### config.mk
export PLATFORM = asap7
export DESIGN_NAME = mvu_outwr
export DESIGN_NICKNAME = d
export VERILOG_FILES = /design/src/rtl/mvu_outwr.sv
export SDC_FILE = /design/constraint.sdc
export NUM_CORES = 2
export LEC_CHECK = 0
export BUFFER_PORTS_ARGS = -buffer_cell BUFx4_ASAP7_75t_R
export CORE_MARGIN = 1.2
export CORE_UTILIZATION = 55
export CORNER = TC
export DETAILED_ROUTE_END_ITERATION = 12
export PLACE_DENSITY = 0.78
export SYNTH_ARGS = -nofsm -noshare
export SYNTH_HDL_FRONTEND = slang
export SYNTH_SLANG_ARGS = --single-unit
export TNS_END_PERCENT = 20
### constraint.sdc
# times in ps, capacitances in fF
create_clock -name clk -period 2370 [get_ports clk]
set_clock_uncertainty 15 [all_clocks]
set_input_delay 237 -clock clk [delete_from_list [all_inputs] [get_ports clk]]
set_output_delay 237 -clock clk [all_outputs]
set_load 2 [all_outputs]
### src/rtl/mvu_outwr.sv
// Output write-back stage: per-MVU FIFOs with base/stride address generation,
// drained round-robin onto a single shared data-memory write bus.
module mvu_outwr #(
    parameter int NMVU    = 8,
    parameter int N       = 64,
    parameter int BDBANKA = 15,
    parameter int FDEPTH  = 4
) (
    input  logic                      clk,
    input  logic                      rst,
    input  logic [NMVU-1:0]           start,
    input  logic [NMVU*BDBANKA-1:0]   obaseaddr,
    input  logic [NMVU*BDBANKA-1:0]   ostride,
    input  logic [NMVU*BDBANKA-1:0]   ocount,
    input  logic [NMVU-1:0]           q_valid,
    input  logic [NMVU*N-1:0]         q_word,
    output logic [NMVU-1:0]           q_ready,
    output logic [NMVU-1:0]           wrc_en,
    input  logic [NMVU-1:0]           wrc_grnt,
    output logic [BDBANKA-1:0]        wrc_addr,
    output logic [N-1:0]              wrc_word,
    output logic [NMVU-1:0]           busy,
    output logic [NMVU-1:0]           done
);
    localparam int PW = $clog2(FDEPTH);
    localparam int CW = PW + 1;
    localparam int SW = $clog2(NMVU);

    logic [NMVU-1:0]    pop;
    logic [NMVU-1:0]    nonempty_eff;
    logic [N-1:0]       head_eff [NMVU];
    logic [BDBANKA-1:0] addr_eff [NMVU];
    logic               bus_free;

    // A start on the channel holding the bus aborts the request without a pop.
    assign pop      = wrc_en & wrc_grnt & ~start;
    assign bus_free = (wrc_en == '0) || (pop != '0) || ((wrc_en & start) != '0);

    for (genvar gi = 0; gi < NMVU; gi++) begin : g_chan
        logic [N-1:0]       mem [FDEPTH];
        logic [PW-1:0]      wptr_reg;
        logic [PW-1:0]      rptr_reg;
        logic [CW-1:0]      cnt_reg;
        logic [BDBANKA-1:0] acc_reg;
        logic [BDBANKA-1:0] wrl_reg;
        logic [BDBANKA-1:0] addr_reg;
        logic [BDBANKA-1:0] stride_reg;
        logic               busy_reg;
        logic               done_reg;
        logic               full;
        logic               push;
        logic [BDBANKA-1:0] cnt_in;

        assign full         = (cnt_reg == CW'(FDEPTH));
        assign q_ready[gi]  = busy_reg & ~full & (acc_reg != '0);
        assign push         = q_valid[gi] & q_ready[gi] & ~start[gi];
        assign cnt_in       = ocount[gi*BDBANKA +: BDBANKA];
        assign busy[gi]     = busy_reg;
        assign done[gi]     = done_reg;

        // Occupancy/head/address as they will look after this edge's pop, so the
        // arbiter can issue the next request back-to-back.
        assign nonempty_eff[gi] = ~start[gi] &
                                  (pop[gi] ? (cnt_reg > CW'(1)) : (cnt_reg != '0));
        assign head_eff[gi]     = mem[rptr_reg + PW'(pop[gi])];
        assign addr_eff[gi]     = pop[gi] ? (addr_reg + stride_reg) : addr_reg;

        always_ff @(posedge clk) begin
            if (push) begin
                mem[wptr_reg] <= q_word[gi*N +: N];
            end
        end

        always_ff @(posedge clk or posedge rst) begin
            if (rst) begin
                wptr_reg   <= '0;
                rptr_reg   <= '0;
                cnt_reg    <= '0;
                acc_reg    <= '0;
                wrl_reg    <= '0;
                addr_reg   <= '0;
                stride_reg <= '0;
                busy_reg   <= 1'b0;
                done_reg   <= 1'b0;
            end else begin
                done_reg <= 1'b0;
                if (start[gi]) begin
                    wptr_reg   <= '0;
                    rptr_reg   <= '0;
                    cnt_reg    <= '0;
                    acc_reg    <= cnt_in;
                    wrl_reg    <= cnt_in;
                    addr_reg   <= obaseaddr[gi*BDBANKA +: BDBANKA];
                    stride_reg <= ostride[gi*BDBANKA +: BDBANKA];
                    busy_reg   <= (cnt_in != '0);
                    done_reg   <= (cnt_in == '0);
                end else begin
                    if (push) begin
                        wptr_reg <= wptr_reg + PW'(1);
                        acc_reg  <= acc_reg - BDBANKA'(1);
                    end
                    if (pop[gi]) begin
                        rptr_reg <= rptr_reg + PW'(1);
                        addr_reg <= addr_reg + stride_reg;
                        wrl_reg  <= wrl_reg - BDBANKA'(1);
                        if (wrl_reg == BDBANKA'(1)) begin
                            busy_reg <= 1'b0;
                            done_reg <= 1'b1;
                        end
                    end
                    case ({push, pop[gi]})
                        2'b10:   cnt_reg <= cnt_reg + CW'(1);
                        2'b01:   cnt_reg <= cnt_reg - CW'(1);
                        default: cnt_reg <= cnt_reg;
                    endcase
                end
            end
        end
    end

    logic [SW-1:0] sel_reg;
    logic [SW-1:0] last_reg;
    logic [SW-1:0] base;
    logic [SW-1:0] pick;
    logic [SW-1:0] idx;
    logic          found;

    // Search starts just after the channel served last (or being served now).
    always_comb begin
        base  = (pop != '0) ? sel_reg : last_reg;
        found = 1'b0;
        pick  = base;
        idx   = '0;
        for (int k = 1; k <= NMVU; k++) begin
            idx = base + SW'(k);
            if (!found && nonempty_eff[idx]) begin
                found = 1'b1;
                pick  = idx;
            end
        end
    end

    always_ff @(posedge clk or posedge rst) begin
        if (rst) begin
            wrc_en   <= '0;
            wrc_addr <= '0;
            wrc_word <= '0;
            sel_reg  <= '0;
            last_reg <= SW'(NMVU - 1);
        end else begin
            if (pop != '0) begin
                last_reg <= sel_reg;
            end
            if (bus_free) begin
                if (found) begin
                    wrc_en   <= NMVU'(1) << pick;
                    sel_reg  <= pick;
                    wrc_addr <= addr_eff[pick];
                    wrc_word <= head_eff[pick];
                end else begin
                    wrc_en <= '0;
                end
            end
        end
    end
endmodule

Word level (Yosys, flattened, before mapping):

Memory sizes are Yosys's and may differ from the RTL's.
Index checks and enable logic that the tools add are counted.

* bitwise logic cells: 61
* muxes and demuxes: 208
* add/subtract/negate cells: 71
* shift operators: 1
* magnitude comparators: 17
* equal/unequal tests: 32
* reduce and logical (&&, ||, !) cells: 92

Operator list (number)
* $mux W15: 50
* $reduce_bool A15 Y1: 16
* $sub A15 B1 Y15 const B: 16
* $bmux W64 S3: 1
* $mux W64: 2
* $add A15 B15 Y15: 8
* $eq A15 B1 Y1 const B: 8
* $logic_not A15 Y1: 8
* $mux W1: 88
* $mux W2: 32
* $mux W3: 17
* $pmux W3 S2: 8
* $reduce_bool A2 Y1: 24
* $reduce_bool A3 Y1: 16
* $bmux W15 S3: 1
* $and A1 B1 Y1: 40
* $add A2 B1 Y2 const B: 16
* $lt A3 B4 Y1 const B: 8
* $add A3 B1 Y3 const B: 9
* $and A8 B8 Y8: 3
* $bmux W1 S3: 8
* $eq A3 B3 Y1 const B: 8
* $gt A3 B1 Y1 const B: 8
* $sub A3 B1 Y3 const B: 8
* 17 further kinds: 79

* input bits: 898
* word-level logic and storage cells: 567
* memories: 8
* register bits: 645
* RAM bits: 2048

Memories
* g_chan[0].mem: words 4, width 64, rd ports 1, clocked after memory_dff 0, wr ports 1, line 40 `logic [N-1:0] mem [FDEPTH];`
* g_chan[1].mem: words 4, width 64, rd ports 1, clocked after memory_dff 0, wr ports 1, line 40
* g_chan[2].mem: words 4, width 64, rd ports 1, clocked after memory_dff 0, wr ports 1, line 40
* g_chan[3].mem: words 4, width 64, rd ports 1, clocked after memory_dff 0, wr ports 1, line 40
* g_chan[4].mem: words 4, width 64, rd ports 1, clocked after memory_dff 0, wr ports 1, line 40
* g_chan[5].mem: words 4, width 64, rd ports 1, clocked after memory_dff 0, wr ports 1, line 40
* +2 memories

Longest topological paths before layout:

* depth in word-level cells: 33
* depth in mapped cells: 21

Worst setup path before layout:

No wires, ideal clock.

* path type: input-to-reg
* from: input port start[1]
* to: register wrc_addr[0]
* library setup time: 28.5 ps
* data required time: 2326.5 ps
* arrival time: 792.6 ps
* stages: 19
* buffers on the path: 5
* setup slack: 1533.9 ps
* path through: BUFx6f > INVx3 > AND3x1 > BUFx3 > OR4x1 > OR3x1 > BUFx6f > AOI22x1 > XNOR2x2 > OA211x2 > OR4x1 > OR5x1 > AND4x2 > BUFx3 > BUFx2 > OR3x1 > OA211x2 > OR3x1 > AOI22x1

* word-level cells in the longest chain between the ends: 33
* elaborated cells between the ends (all ways): 70

RTL lines
* start: declaration: line 11 `input logic [NMVU-1:0] start,`
* $not A8 Y8: line 36 `assign pop = wrc_en & wrc_grnt & ~start;`
* $and A8 B8 Y8: line 36
* $reduce_bool A8 Y1: line 37, 130
* $mux W3
* $add A3 B1 Y3: line 135 `idx = base + SW'(k);`
* $bmux W1 S3: line 136 `if (!found && nonempty_eff[idx]) begin`
* $mux W1 (implied by the code): line 136
* $mux W1: line 136
* [... 16 more ...]
* $logic_and A1 B1 Y1: line 136
* $mux W1: line 136
* $logic_not A1 Y1: line 136
* $logic_and A1 B1 Y1: line 136
* $mux W3: line 136
* $not A3 Y4 (implied by the code): line 158 `wrc_addr <= addr_eff[pick];`
* $bmux W15 S3: line 158
* $mux W15 (implied by the code) (2 in a row): line 158
* end signal: assignment: line 158
* end: declaration: line 20 `output logic [BDBANKA-1:0] wrc_addr,`

Parallel ways exist; a longest one is shown, timed or not. The select of a mux whose other input is x is not followed.
A chain may end at the register's enable or synchronous reset.

Final worst setup path:

* from: input port start[6]
* to: register wrc_word[26]

* word-level cells in the longest chain between the ends: 33
* elaborated cells between the ends (all ways): 71

RTL lines
* $not A8 Y8: line 36
* $and A8 B8 Y8: line 36
* $reduce_bool A8 Y1: line 37, 130
* $mux W3
* $add A3 B1 Y3: line 135
* $bmux W1 S3: line 136
* $mux W1 (implied by the code): line 136
* $mux W1: line 136
* [... 16 more ...]
* $logic_and A1 B1 Y1: line 136
* $mux W1: line 136
* $logic_not A1 Y1: line 136
* $logic_and A1 B1 Y1: line 136
* $mux W3: line 136
* $not A3 Y4 (implied by the code): line 159 `wrc_word <= head_eff[pick];`
* $bmux W64 S3: line 159
* $mux W64 (implied by the code) (2 in a row): line 159
* end signal: assignment: line 159
* end: declaration: line 21 `output logic [N-1:0] wrc_word,`

Parallel ways exist; a longest one is shown, timed or not. The select of a mux whose other input is x is not followed.

==> reports/summary.txt <==
status -> finished with violations
failing checks -> max-slew violations
flops & latches, synth -> 2693
Cells after Synth -> 14800
final setup vio count -> 0
max_cap viols -> 0
endpoint type of the worst setup path -> flip-flop
WL/cell -> 3.48 microns
M2 Wirelength -> 16600 microns
Largest register FFs -> 2048
clk buf depth -> 4
CTS tree -> done
Slew Limit Fails -> 188
Syn Area/Cell -> 0.133 sq um
Antenna Cells -> 0
Crit Path Category -> input port to flip-flop
DRT Wirelength -> 57000 microns
Hold Path Class -> flip-flop to flip-flop
first-pass GRT wire length -> 78900 microns
CTS Buf Count -> 152
fin crit period -> 1232 ps
final net count -> 16500
Routed Antenna Nets -> 0
WP data required -> 2458 ps
DR WL M3 -> 26200 microns
Worst-Skew Late Latency -> 133 ps
core area -> 3540 sq um
Starting Density -> 0.554
# IOs -> 1009
Resize count post-CTS -> 0
Max transition margin -> -0.224
Placement Cell Area -> 2040 sq um
Detailed Routing Iterations Pass 1 -> 6
main flop type after synthesis -> DFFHQNx1
pre-CTS setup slack -> 1070 ps
FF-to-FF End -> wrc_word[26]
via count -> 139000
Top reg by flops -> g_chan.mem
Avg Vias per Cell -> 8.50
reg2reg start -> wrc_en[1]
CTS clk-pin slew, worst paths -> 16 ps
chip width -> 62.1 microns
final setup margin -> 1138 ps
vias in the first global route -> 118000
Seq/Total Area, Yosys -> 0.429
share of layout cells above drive strength 1 -> 0.261
die area -> 3860 sq um
Tightest Pin Transition -> 392 ps
Final Cycle Share -> 0.520
unrepaired setup endpoints after global routing -> false
clk root buf -> BUFx16f
CP Max Fanout -> 92
Hold EP -> wrc_word[57]
Cell Rows -> 220
layout overhead on the synthesized area -> 8.60%
pin count of the biggest net entering global routing -> 137
DR iter-0 viols -> 4313
WP data arrival -> 1320 ps
PwrDens -> 3540 nW/um^2
Final Instance Area -> 2130 sq um
Total Routing Usage GR -> 0.170
R2R depth -> 16
critical path launch point type -> input port
dpl hpwl -> 42400 microns
Reg2Reg Setup Slack -> 1259 ps
port buffer count -> 1008
H-tree Lvls -> 4
Routed M4 length -> 9900 microns
hold_buf cts -> 0
Yosys warning count -> 1
Clock Sinks -> 2693
endpoints failing hold -> 0
setup tns final -> 0 ps
final hold slack -> 50.8 ps
HP Start -> wrc_word[57]
fmax -> 812 MHz
hold depth -> 1
ys async rst share -> 0.240
die height -> 62.1 microns
Yosys cell types -> 51
DRC viols -> 0
GRT overflow -> 0
synthesized area -> 1960 sq um
worst vdd ir -> 6390 uV
Leakage Power -> 1670 nW
RePlAce Congestion -> 0.633
# Post-CTS Setup Buffers -> 0
-- layout by cell type, fill, tap and decap left out, types with 66 or more instances in the layout --
master | netlist | routed
AND3x1 | 246 | 246
NAND2x1 | 972 | 972
DFFASRHQNx1 | 645 | 645
XOR2x2 | 76 | 76
NOR2x1 | 2166 | 2166
AOI21x1 | 154 | 154
INVx1 | 983 | 977
AO221x1 | 165 | 165
DFFHQNx1 | 2048 | 2048
BUFx4 | 0 | 1008
AND4x1 | 157 | 157
OR4x1 | 103 | 103
AND2x2 | 423 | 423
BUFx3 | 41 | 102
MAJx2 | 66 | 66
XNOR2x2 | 355 | 355
AO21x1 | 2706 | 2702
OR2x2 | 311 | 311
OR5x1 | 138 | 138
OA222x2 | 74 | 74
OA22x2 | 84 | 84
TIEHIx1 | 1 | 645
OAI21x1 | 259 | 259
OA21x2 | 343 | 343
OR3x1 | 105 | 105
OA211x2 | 875 | 875
BUFx24 | 0 | 153
-- metrics by stage --
step,utilization,instances,total power [W]
after floorplan,-,15400,0.00575
after global placement,0.577,16100,0.00620
after detailed placement,0.577,16100,0.00623
after CTS,0.601,16400,0.00746
after global routing,0.601,16400,0.00769
final,0.601,16400,0.00753
-- metal layers --
metal / vias up / part of all wire / track usage
M7: - / 0.0013 / 0.00157
M6: 22 / 0.0014 / 0.000922
M5: 89 / 0.074 / 0.0748
M4: 1449 / 0.17 / 0.0951
M3: 10800 / 0.46 / 0.329
M2: 75800 / 0.29 / 0.341
M1: 51200 / - / -
-- synth_stat cells (all sizes together) (6+ instances only) --
cell type / count / area share
AO22: 10 / 0.00067
AND3: 246 / 0.011
OR2: 311 / 0.014
NOR3: 12 / 0.00098
XOR2: 76 / 0.0062
DFFHQN: 2048 / 0.30
AO221: 165 / 0.012
OR5: 138 / 0.0082
BUF: 1146 / 0.043
OA222: 74 / 0.0066
AO32: 14 / 0.00083
MAJ: 66 / 0.0044
AOI22: 14 / 0.0010
AOI21: 154 / 0.0092
OAI21: 259 / 0.015
OAI22: 6 / 0.00045
INV: 996 / 0.022
NAND2: 975 / 0.044
OR3: 107 / 0.0048
AO21: 2707 / 0.12
FA: 24 / 0.0025
DFFASRHQN: 645 / 0.12
AOI211: 25 / 0.0022
AND2: 424 / 0.019
AND5: 32 / 0.0019
OR4: 104 / 0.0054
XNOR2: 355 / 0.029
OA22: 84 / 0.0062
OA211: 875 / 0.052
AOI221: 8 / 0.00083
OA31: 8 / 0.00089
AND4: 159 / 0.0083
NOR2: 2166 / 0.097
OA21: 343 / 0.018
-- worst max-delay path by stage --
stage | cells after the start | endpoint | start | slack (ps)
after CTS | 17 | wrc_word[25] | start[6] | 1214
final | 17 | wrc_word[26] | start[6] | 1138
after detailed placement | 17 | wrc_word[25] | start[6] | 1070
after global routing | 17 | wrc_word[32] | start[6] | 1135
after floorplan | 1 | last_reg[0] | rst | 891
after global placement | 17 | wrc_word[25] | start[6] | 1076
-- worst max-delay path, cell delays in order --
cell and delay (ps):
BUFx4 58, INVx2 58, AND3x1 83, OR4x1 63
OR3x1 45, NAND2x2 39, INVx3 39, OA211x2 58
OR3x2 45, AND4x2 29, AND5x1 31, OR4x2 108
NAND2x2 126, BUFx6f 64, OA21x2 52, OA222x2 36
OA22x2 23
-- logic make-up after synthesis --
family | synth area share
fa+ha+maj | 0.00691
flops | 0.429
compound gates | 0.249
buf+inv | 0.0657
xor+xnor | 0.0352
simple gates | 0.214
other cells | 0.0000223
-- report_power, final --
group	internal, W	switching [W]	leakage (nW)	total (W)
Clock	0.000743	0.000509	131	0.00125
Combinational	0.00195	0.00181	955	0.00376
Sequential	0.00214	0.000374	580	0.00252
-- cell type report --
type / count / area (sq um)
clock buffer: 225 / 77.9
clock inverter: 48 / 6.53
fill: 18100 / 1410
inverter: 996 / 44.0
multi-input combinational: 9959 / 990
sequential: 2693 / 842
tap: 662 / 19.3
tie: 645 / 28.2
timing repair buffer: 1160 / 122
(Power assumes the default switching activity.)
